File: config.mk
export PLATFORM = asap7
export DESIGN_NAME = scaled_divider
export DESIGN_NICKNAME = d
export VERILOG_FILES = /design/src/rtl/scaled_divider.sv
export SDC_FILE = /design/constraint.sdc
export NUM_CORES = 1
export LEC_CHECK = 0
export ABC_AREA = 1
export BUFFER_PORTS_ARGS = -buffer_cell BUFx4_ASAP7_75t_R
export CORE_MARGIN = 1.2
export CORE_UTILIZATION = 55
export CORNER = WC
export DETAILED_ROUTE_END_ITERATION = 6
export PLACE_DENSITY = 0.77
export SYNTH_ARGS = -nofsm -noshare
export SYNTH_HDL_FRONTEND = slang
export SYNTH_SLANG_ARGS = --single-unit
File: constraint.sdc
# times in ps, capacitances in fF
create_clock -name CLK -period 1460 [get_ports CLK]
set_input_delay 292 -clock CLK [delete_from_list [all_inputs] [get_ports CLK]]
set_output_delay 292 -clock CLK [all_outputs]
set_load 2 [all_outputs]
File: src/rtl/scaled_divider.sv
// Sequential scale-and-divide: out = (register_value * decimal_two) / decimal_one, saturated.
// Latency: done pulses 2*WIDTH+2 edges after the start-sampling edge (2 edges if divisor is 0).
// Backpressure: none queued; start is only sampled in IDLE, ignored while busy.
module scaled_divider #(
    parameter int WIDTH = 16,
    parameter int ROUND = 0
) (
    input  logic             CLK,
    input  logic             RST_N,
    input  logic             start,
    input  logic [WIDTH-1:0] register_value,
    input  logic [WIDTH-1:0] decimal_two,
    input  logic [WIDTH-1:0] decimal_one,
    output logic             busy,
    output logic             done,
    output logic [WIDTH-1:0] out,
    output logic             ovf,
    output logic             div_zero
);

    localparam int CW = $clog2(2 * WIDTH);

    typedef enum logic [1:0] {S_IDLE, S_MUL, S_DIV, S_DONE} state_t;

    state_t             state_q, state_d;
    logic [WIDTH-1:0]   a_q, a_d, b_q, b_d, dv_q, dv_d;
    // Holds the product while dividing; quotient bits shift in at the LSB,
    // so after 2*WIDTH steps it holds the full quotient.
    logic [2*WIDTH-1:0] work_q, work_d;
    logic [WIDTH:0]     rem_q, rem_d;
    logic [CW-1:0]      cnt_q, cnt_d;
    logic [WIDTH-1:0]   out_q, out_d;
    logic               done_q, done_d, ovf_q, ovf_d, dz_q, dz_d;

    logic [WIDTH:0]     rem_shift;
    logic               round_up;
    logic [2*WIDTH:0]   q_rnd;

    // State and datapath registers with synchronous active-low reset
    always_ff @(posedge CLK) begin
        if (!RST_N) begin
            state_q <= S_IDLE;
            a_q     <= '0;
            b_q     <= '0;
            dv_q    <= '0;
            work_q  <= '0;
            rem_q   <= '0;
            cnt_q   <= '0;
            out_q   <= '0;
            done_q  <= 1'b0;
            ovf_q   <= 1'b0;
            dz_q    <= 1'b0;
        end else begin
            state_q <= state_d;
            a_q     <= a_d;
            b_q     <= b_d;
            dv_q    <= dv_d;
            work_q  <= work_d;
            rem_q   <= rem_d;
            cnt_q   <= cnt_d;
            out_q   <= out_d;
            done_q  <= done_d;
            ovf_q   <= ovf_d;
            dz_q    <= dz_d;
        end
    end

    // Next-state, restoring-division step, rounding and saturation
    always_comb begin
        state_d   = state_q;
        a_d       = a_q;
        b_d       = b_q;
        dv_d      = dv_q;
        work_d    = work_q;
        rem_d     = rem_q;
        cnt_d     = cnt_q;
        out_d     = out_q;
        done_d    = done_q;
        ovf_d     = ovf_q;
        dz_d      = dz_q;
        // Remainder stays below the divisor, so its low WIDTH bits suffice before the shift
        rem_shift = {rem_q[WIDTH-1:0], work_q[2*WIDTH-1]};
        round_up  = (ROUND != 0) && ({rem_q, 1'b0} >= {2'b00, dv_q});
        q_rnd     = {1'b0, work_q} + {{(2*WIDTH){1'b0}}, round_up};

        case (state_q)
            S_IDLE: begin
                done_d = 1'b0;
                if (start) begin
                    a_d     = register_value;
                    b_d     = decimal_two;
                    dv_d    = decimal_one;
                    state_d = S_MUL;
                end
            end
            S_MUL: begin
                work_d  = {{WIDTH{1'b0}}, a_q} * {{WIDTH{1'b0}}, b_q};
                rem_d   = '0;
                cnt_d   = '0;
                state_d = (dv_q == '0) ? S_DONE : S_DIV;
            end
            S_DIV: begin
                if (rem_shift >= {1'b0, dv_q}) begin
                    rem_d  = rem_shift - {1'b0, dv_q};
                    work_d = {work_q[2*WIDTH-2:0], 1'b1};
                end else begin
                    rem_d  = rem_shift;
                    work_d = {work_q[2*WIDTH-2:0], 1'b0};
                end
                cnt_d = cnt_q + CW'(1);
                if (cnt_q == CW'(2 * WIDTH - 1)) begin
                    state_d = S_DONE;
                end
            end
            S_DONE: begin
                done_d  = 1'b1;
                state_d = S_IDLE;
                if (dv_q == '0) begin
                    out_d = '1;
                    ovf_d = 1'b0;
                    dz_d  = 1'b1;
                end else if (q_rnd[2*WIDTH:WIDTH] != '0) begin
                    out_d = '1;
                    ovf_d = 1'b1;
                    dz_d  = 1'b0;
                end else begin
                    out_d = q_rnd[WIDTH-1:0];
                    ovf_d = 1'b0;
                    dz_d  = 1'b0;
                end
            end
            default: state_d = S_IDLE;
        endcase
    end

    assign busy     = (state_q != S_IDLE);
    assign done     = done_q;
    assign out      = out_q;
    assign ovf      = ovf_q;
    assign div_zero = dz_q;

endmodule

# After elaboration in Yosys (flattened, before gate mapping)
# Cells that the tools add are included.
totals:
  reg_bits: 122
  output_inout_bits: 20
  elab_cells: 44
classes:
  addsub: 2
  n_mul: 1
  n_lt_le_gt_ge: 1
  eq_ne: 6
  mux: 15
  reduce_logical: 8
ops:
  columns: ["operator", "count"]
  rows:
  - ["32-bit case mux with 2 select lines", 1]
  - ["16-bit two-way mux", 3]
  - ["16-bit by 16-bit multiplier with 32-bit output", 1]
  - ["16-bit case mux with 2 select lines", 1]
  - ["17-bit by 16-bit >= comparator with 1-bit output", 1]
  - ["17-bit nonzero test", 1]
  - ["16-bit logical NOT", 1]
  - ["16-bit subtractor", 1]
  - ["5-bit case mux with 2 select lines", 1]
  - ["2-bit case mux with 4 select lines", 1]
  - ["2-bit nonzero test", 3]
  - ["5-bit by 1-bit adder with 5-bit output (second input constant)", 1]
  - ["5-bit equality test (second input constant)", 1]
  - ["1-bit two-way mux", 5]
  - ["2-bit equality test (second input constant)", 2]
  - ["2-bit two-way mux", 2]
  - ["2-bit != test (second input constant)", 2]
  - ["2-bit AND reduction", 2]
  - ["2-bit by 1-bit equality test with 1-bit output (second input constant)", 1]
  - ["2-bit logical NOT", 1]
  - ["1-bit case mux with 2 select lines", 1]

# Depth between registers and ports, before layout
# Gate-level depths: netlist of run 1.
depth:
  depth_word: 3
  depth_mapped: 28

# Least setup slack after synthesis of run 1
# Ideal clock, no wire load.
synth_timing:
  path_kind: "flip-flop to flip-flop"
  startpoint: "register a_q[12]"
  endpoint: "register work_q[30]"
  setup_ps: 29.9
  t_arrival_ps: 1141.3
  required_ps: 1430.1
  path_slack_ps: 288.9
  stages_incl_launch_ff: 26
  n_path_buf: 2
  cell_sequence: "DFFHQNx1 > BUFx2 > BUFx2 > NOR2x1 > FAx1 > INVx1 > FAx1 > INVx1 > FAx1 > INVx1 > FAx1 > INVx1 > FAx1 > INVx1 > FAx1 > XOR2x2 > AND2x2 > AOI21x1 > OAI21x1 > NOR2x1 > OAI21x1 > NAND3x1 > NAND2x1 > AND2x2 > OAI21x1 > AOI21x1"
synth_via:
  elab_chain_len: 2
synth_lines:
  columns: ["element", "line_no", "rtl"]
  rows:
  - ["from (decl)", "26", "logic [WIDTH-1:0] a_q, a_d, b_q, b_d, dv_q, dv_d;"]
  - ["from (signal assigned)", "43", "a_q <= '0;"]
  - ["from (signal assigned)", "55", "a_q <= a_d;"]
  - ["16-bit by 16-bit multiplier with 32-bit output", "97", "work_d = {{WIDTH{1'b0}}, a_q} * {{WIDTH{1'b0}}, b_q};"]
  - ["32-bit case mux with 2 select lines", "86", "case (state_q)"]
  - ["to (signal assigned)", "58", "work_q <= work_d;"]
  - ["to (decl)", "29", "logic [2*WIDTH-1:0] work_q, work_d;"]
# Every way passes these cells.
# A chain may end at the register's enable or synchronous reset.

# Worst setup path in the final report of run 1
layout_timing:
  startpoint: "register b_q[3]"
  endpoint: "register work_q[27]"
layout_via:
  elab_chain_len: 2
layout_lines:
  columns: ["element", "line_no", "rtl"]
  rows:
  - ["from (decl)", "26", null]
  - ["from (signal assigned)", "44", "b_q <= '0;"]
  - ["from (signal assigned)", "56", "b_q <= b_d;"]
  - ["16-bit by 16-bit multiplier with 32-bit output", "97", null]
  - ["32-bit case mux with 2 select lines", "86", null]
# Every way passes these cells.

==> qor.csv, run 1 <==
stage,metric,value,unit
yosys,Synth Flop Type,DFFHQNx1,
clocking,# hold bufs at CTS,0,
yosys,synthesized instance count,2066,
final_layout,Final nets,2282,
clocking,Clock Path Buffers,2,
yosys,sequential share of the synthesized area,16.0,%
grt,GRT overflow,0,
worst_setup_path,register-to-register setup slack,117,ps
yosys,Yosys warning total,1,
floorplanning,die area,506,sq um
sta,final setup fails,0,
floorplanning,starting density of the core,56.3,%
floorplanning,row count,73,
worst_setup_path,Worst Setup Path Type,reg -> reg,
grt,largest net degree at the start of global routing,57,
floorplanning,Die X,22.5,microns
drt,DRC Markers,0,
placement,DP HPWL,3310,microns
drt,Final ANT Viol Nets,0,
clocking,CTS Root Cell,BUFx4,
final_layout,register area,35.6,sq um
drt,router iterations before antenna repair,4,
yosys,mapped cell area,222,sq um
sta,slew at the pin with the worst max-slew slack,292,ps
floorplanning,die height,22.5,microns
placement,I/O Buffers,70,
placement,Cells after DPL,2162,
final_layout,Area Growth Syn to Fin,3.66,%
final_layout,fillers,2058,
worst_setup_path,CP Capture Type,register,
clocking,number of clock buffers inserted by TritonCTS,17,
floorplanning,io pins,71,
final_layout,ANT cells,0,
worst_setup_path,CP max stage cell,DFFHQNx1,
clocking,CTS sink count,122,
drt,DR vias,14600,
grt,vias in the first global route,14300,
yosys,Yosys reg bits,122,
final_layout,final std cells w/o fill,2193,
hold_path,Hold Path Class,reg -> reg,
clocking,Clock Latency Late Sink,130,ps
sta,RSZ-0062 raised after global routing,false,
yosys,ys async rst share,0,%
yosys,Netlist cell types,42,
worst_setup_path,Most Frequent Cell on Critical Path,INVx1,
final_layout,share of cells above drive strength 1,22.4,%
yosys,Syn Area/Cell,0.108,sq um
worst_setup_path,CP required,1560,ps
yosys,Mapped Nets,2313,
pwr,Power Density,1920,nW/um^2
sta,relative slew slack,8.60,%
drt,drt total wl,3980,microns
pwr,Pleak,2.88,uW
sta,final count of pins violating max slew,0,
drt,wire length per cell,1.81,microns
pwr,overall power,442,uW
worst_setup_path,crit start category,register,
run_status,outcome,"finished, final reports clean",
sta,min Tclk post-route,1343,ps
clocking,"Setup Fix Bufs, Post-CTS",0,
floorplanning,Core Area,395,sq um
clocking,CTS tree,built,
final_layout,multi-input logic area,152,sq um
clocking,H-tree Lvls,4,
sta,maximum clock frequency,745,MHz
drt,initial drt markers,296,
worst_setup_path,"critical path fanouts, max",16,
sta,Final period util,92.0,%
drt,DR vias/cell,6.65,
pwr,Peak supply drop,953,uV
worst_setup_path,max incr delay on CP,197,ps
grt,GRT Util Overall,10.0,%
sta,clock skew,8.50,ps
clocking,Clock transition at path regs,22,ps
sta,Fin. Hold Viols,0,
flow_run,MaxCap Viol Count,0,
clocking,post_cts resized,0,
placement,gp weighted congestion,0.602,
grt,first-pass GRT wire length,6760,microns
worst_setup_path,crit path DAT,1443,ps
sta,setup TNS,0,ps
-- worst paths after layout --
kind / from / to / cells after the start
min: work_q[17] / work_q[18] / 2
max: b_q[3] / work_q[27] / 26
max reg2reg: b_q[3] / work_q[27] / 26
min reg2reg: work_q[17] / work_q[18] / 2
-- registers in the layout (all words and copies together) (netlist names) --
register  cells
work_q       32
a_q          16
b_q          16
dv_q         16
out          16
rem_q        16
cnt_q         5
state_q       2
div_zero      1
done          1
ovf           1
-- kinds of logic (layout without fill, tap and decap cells) --
kind of cell / Yosys count / count (layout) / synth area share [%]
buffers and inverters: 667 / 648 / 15.5
and+or+nand+nor: 641 / 641 / 25.8
AOI/OAI and AO/OA: 309 / 309 / 15.3
adders and majority gates: 204 / 204 / 18.5
xor gates and xnor gates: 123 / 123 / 8.91
DFF: 122 / 122 / 16.0
-- worst max-delay path: cells and delay by family (launching register included) --
kind                     cells  cell delay [ps]
buffers and inverters        8              226
AO/OA/AOI/OAI                6              152
adder cells (fa/ha/maj)      6              469
AND/OR/NAND/NOR              5              210
XOR/XNOR                     1               52
flip-flops                   1              197
-- per-layer routing --
layer | track usage (%) | vias to the layer above | routed length, microns
M1 | - | 5574 | -
M2 | 23.0 | 8129 | 1410
M3 | 21.4 | 814 | 2090
M4 | 2.47 | 71 | 411
M5 | 1.52 | 2 | 63
M6 | 0 | 0 | 0
M7 | 0 | - | 0
-- cell usage after synthesis, types with 24 or more instances --
library cell | instances | area, sq um
NAND2x1 | 156 | 13.6
FAx1 | 196 | 40.0
OA211x2 | 51 | 5.95
XOR2x2 | 98 | 15.7
OA21x2 | 40 | 4.08
AOI21x1 | 75 | 8.75
OR3x1 | 24 | 2.10
INVx1 | 498 | 21.8
AO21x1 | 76 | 6.65
AND2x2 | 80 | 7.00
OAI21x1 | 38 | 4.43
BUFx2 | 150 | 10.9
NOR2x1 | 336 | 29.4
DFFHQNx1 | 122 | 35.6
-- cell usage in the layout, fill, tap and decap left out, drive strengths merged --
master,n
AND4,3
AND2,81
INV,514
OR5,1
DFFHQN,122
NAND3,6
AOI21,75
AO22,4
OA211,51
OA22,1
OAI21,38
OA21,40
NOR3,6
NOR2,337
FA,196
OR4,4
AOI221,2
BUF,134
OR2,3
AO32,6
AOI22,6
AO221,6
AND3,15
MAJ,8
XNOR2,21
OAI22,4
XOR2,102
NAND2,158
AND5,3
AO21,76
OR3,24
-- area by class of cell --
type / instances / share of cell area (%)
clock buffer: 25 / 2.30
clock inverter: 6 / 0.221
inverter: 508 / 9.75
multi-input combinational: 1277 / 66.1
sequential: 122 / 15.4
tap: 146 / 1.85
timing repair buffer: 109 / 4.36
-- report_power, final --
group / internal (uW) / leakage [uW] / switching (uW) / total, uW
combinational: 96.4 / 2.44 / 132 / 231
sequential: 96.4 / 0.322 / 17.6 / 114
clock: 61.2 / 0.118 / 34.8 / 96.1
-- per-stage QoR --
step           hold slack [ps]  instance area, sq um  worst slack, ps  utilization [%]
3_5_place_dp               100                   225              120             56.9
4_1_cts                   95.4                   230              109             58.3
5_1_grt                   98.8                   230             37.8             58.3
3_3_place_gp              98.9                   225              150             56.9
2_1_floorplan             97.9                   222              289                -
6_report                  95.7                   230              117             58.3
(Power assumes the default switching activity.)
==> inputs of run 2 (changes only) <==
--- a/config.mk
+++ b/config.mk
@@ -13,4 +13,5 @@
 export DETAILED_ROUTE_END_ITERATION = 6
 export PLACE_DENSITY = 0.77
+export RECOVER_POWER = 25
 export SYNTH_ARGS = -nofsm -noshare
 export SYNTH_HDL_FRONTEND = slang
==> constraint.sdc (replaced) <==
# times in ps, capacitances in fF
create_clock -name CLK -period 1460 [get_ports CLK]
set_input_delay 219 -clock CLK [delete_from_list [all_inputs] [get_ports CLK]]
set_output_delay 219 -clock CLK [all_outputs]
set_load 2 [all_outputs]
==> run 2 against run 1 <==
The flow now finishes with violations (slew limit). Via count unchanged. Die area unchanged. Routed wire length unchanged. First-iteration DRC count unchanged. Critical path depth unchanged. Non-clock buffer count unchanged. Sequential power about the same. Hold slack unchanged. Global-route usage unchanged. Critical path type unchanged.
==> qor.csv, run 2 (synthesis results as in run 1) <==
stage,metric,value,unit
run_status,outcome,"finished, violations left",
grt,largest net degree at the start of global routing,57,
floorplanning,io pins,71,
clocking,Clock transition at path regs,22,ps
final_layout,register area,35.6,sq um
clocking,Clock Path Buffers,2,
clocking,CTS sink count,122,
clocking,Clock Latency Late Sink,130,ps
drt,DRC Markers,0,
clocking,"Setup Fix Bufs, Post-CTS",0,
pwr,overall power,442,uW
clocking,H-tree Lvls,4,
worst_setup_path,Worst Setup Path Type,reg -> reg,
grt,first-pass GRT wire length,6760,microns
sta,clock skew,8.50,ps
final_layout,max reg flops,32,
sta,Fin. Hold Viols,0,
drt,Final ANT Viol Nets,0,
sta,relative slew slack,-44.0,%
worst_setup_path,crit start category,register,
placement,gp weighted congestion,0.602,
pwr,Peak supply drop,953,uV
worst_setup_path,cell family with most CP delay,adder cells,
clocking,CTS tree,built,
worst_setup_path,CP Capture Type,register,
grt,GRT Util Overall,10.0,%
sta,RSZ-0062 raised after global routing,false,
placement,placed cell area,225,sq um
clocking,number of clock buffers inserted by TritonCTS,17,
clocking,# hold bufs at CTS,0,
drt,drt total wl,3980,microns
clocking,CTS Root Cell,BUFx4,
drt,DR vias/cell,6.65,
drt,initial drt markers,296,
sta,slew at the pin with the worst max-slew slack,461,ps
sta,Final period util,92.0,%
flow_run,MaxCap Viol Count,0,
worst_setup_path,CP required,1560,ps
floorplanning,row count,73,
clocking,post_cts resized,0,
final_layout,fillers,2057,
final_layout,ANT cells,0,
floorplanning,Core Area,395,sq um
drt,DR vias,14600,
worst_setup_path,crit path DAT,1443,ps
pwr,Power Density,1920,nW/um^2
worst_setup_path,Most Frequent Cell on Critical Path,INVx1,
pwr,Pleak,2.88,uW
floorplanning,die height,22.5,microns
drt,router iterations before antenna repair,4,
placement,I/O Buffers,70,
worst_setup_path,max incr delay on CP,197,ps
floorplanning,starting density of the core,56.3,%
sta,setup TNS,0,ps
final_layout,"commonest non-fill, non-tap cell in the layout",INVx1,
drt,wire length per cell,1.81,microns
floorplanning,Die X,22.5,microns
placement,DP HPWL,3310,microns
final_layout,Largest Register,work_q,
sta,min Tclk post-route,1343,ps
sta,final setup fails,0,
grt,GRT overflow,0,
final_layout,most frequent cells in the layout,"INVx1, NOR2x1, FAx1",
final_layout,Final nets,2282,
run_status,violated checks,slew limit,
floorplanning,die area,506,sq um
final_layout,multi-input logic area,152,sq um
final_layout,share of cells above drive strength 1,22.4,%
final_layout,post-route cell area,230,sq um
worst_setup_path,Worst Path Buf+Inv,8,
sta,WHS,95.7,ps
grt,vias in the first global route,14300,
sta,final count of pins violating max slew,91,
sta,maximum clock frequency,745,MHz
final_layout,Area Growth Syn to Fin,3.63,%
worst_setup_path,"critical path fanouts, max",16,
worst_setup_path,CP max stage cell,DFFHQNx1,
hold_path,Hold Path Class,reg -> reg,
## run 2: tightest hold or removal path: cells and delay by family (launching register included)
family         cells  cell delay (ps)
AO/OA/AOI/OAI      2               44
flip-flops         1               77
## run 2: worst paths after layout
kind | start | to | slack [ps] | depth (start not counted)
worst min-delay path | work_q[17] | work_q[18] | 96 | 2
worst max register to register | b_q[3] | work_q[27] | 117 | 26
worst max-delay path | b_q[3] | work_q[27] | 117 | 26
worst min register to register | work_q[17] | work_q[18] | 96 | 2
## run 2: metal layers
| metal | up-vias | global-route usage, % | share of wire, % | wire, microns |
|---|---|---|---|---|
| M7 | - | 0 | 0 | 0 |
| M1 | 5574 | - | - | - |
| M4 | 71 | 2.47 | 10 | 411 |
| M6 | 0 | 0 | 0 | 0 |
| M3 | 814 | 21.4 | 53 | 2090 |
| M5 | 2 | 1.52 | 1.6 | 63 |
| M2 | 8129 | 23.0 | 35 | 1410 |
## run 2: cell type report
cell class | count | share of cell area (%)
clock buffer | 25 | 2.30
clock inverter | 6 | 0.222
inverter | 508 | 9.74
multi-input combinational | 1277 | 66.1
sequential | 122 | 15.4
tap | 146 | 1.85
timing repair buffer | 109 | 4.34
## run 2: power breakdown
part | switching (uW) | total, uW | internal, uW
clock network | 34.8 | 96.1 | 61.2
registers | 17.6 | 114 | 96.4
logic | 132 | 232 | 97.0
## run 2: per-stage QoR
stage / utilization, % / instances / worst slack, ps
2_1_floorplan: - / 2066 / 289
3_3_place_gp: 56.9 / 2162 / 150
3_5_place_dp: 56.9 / 2162 / 120
4_1_cts: 58.3 / 2193 / 109
5_1_grt: 58.3 / 2193 / 37.8
6_report: 58.3 / 2193 / 117
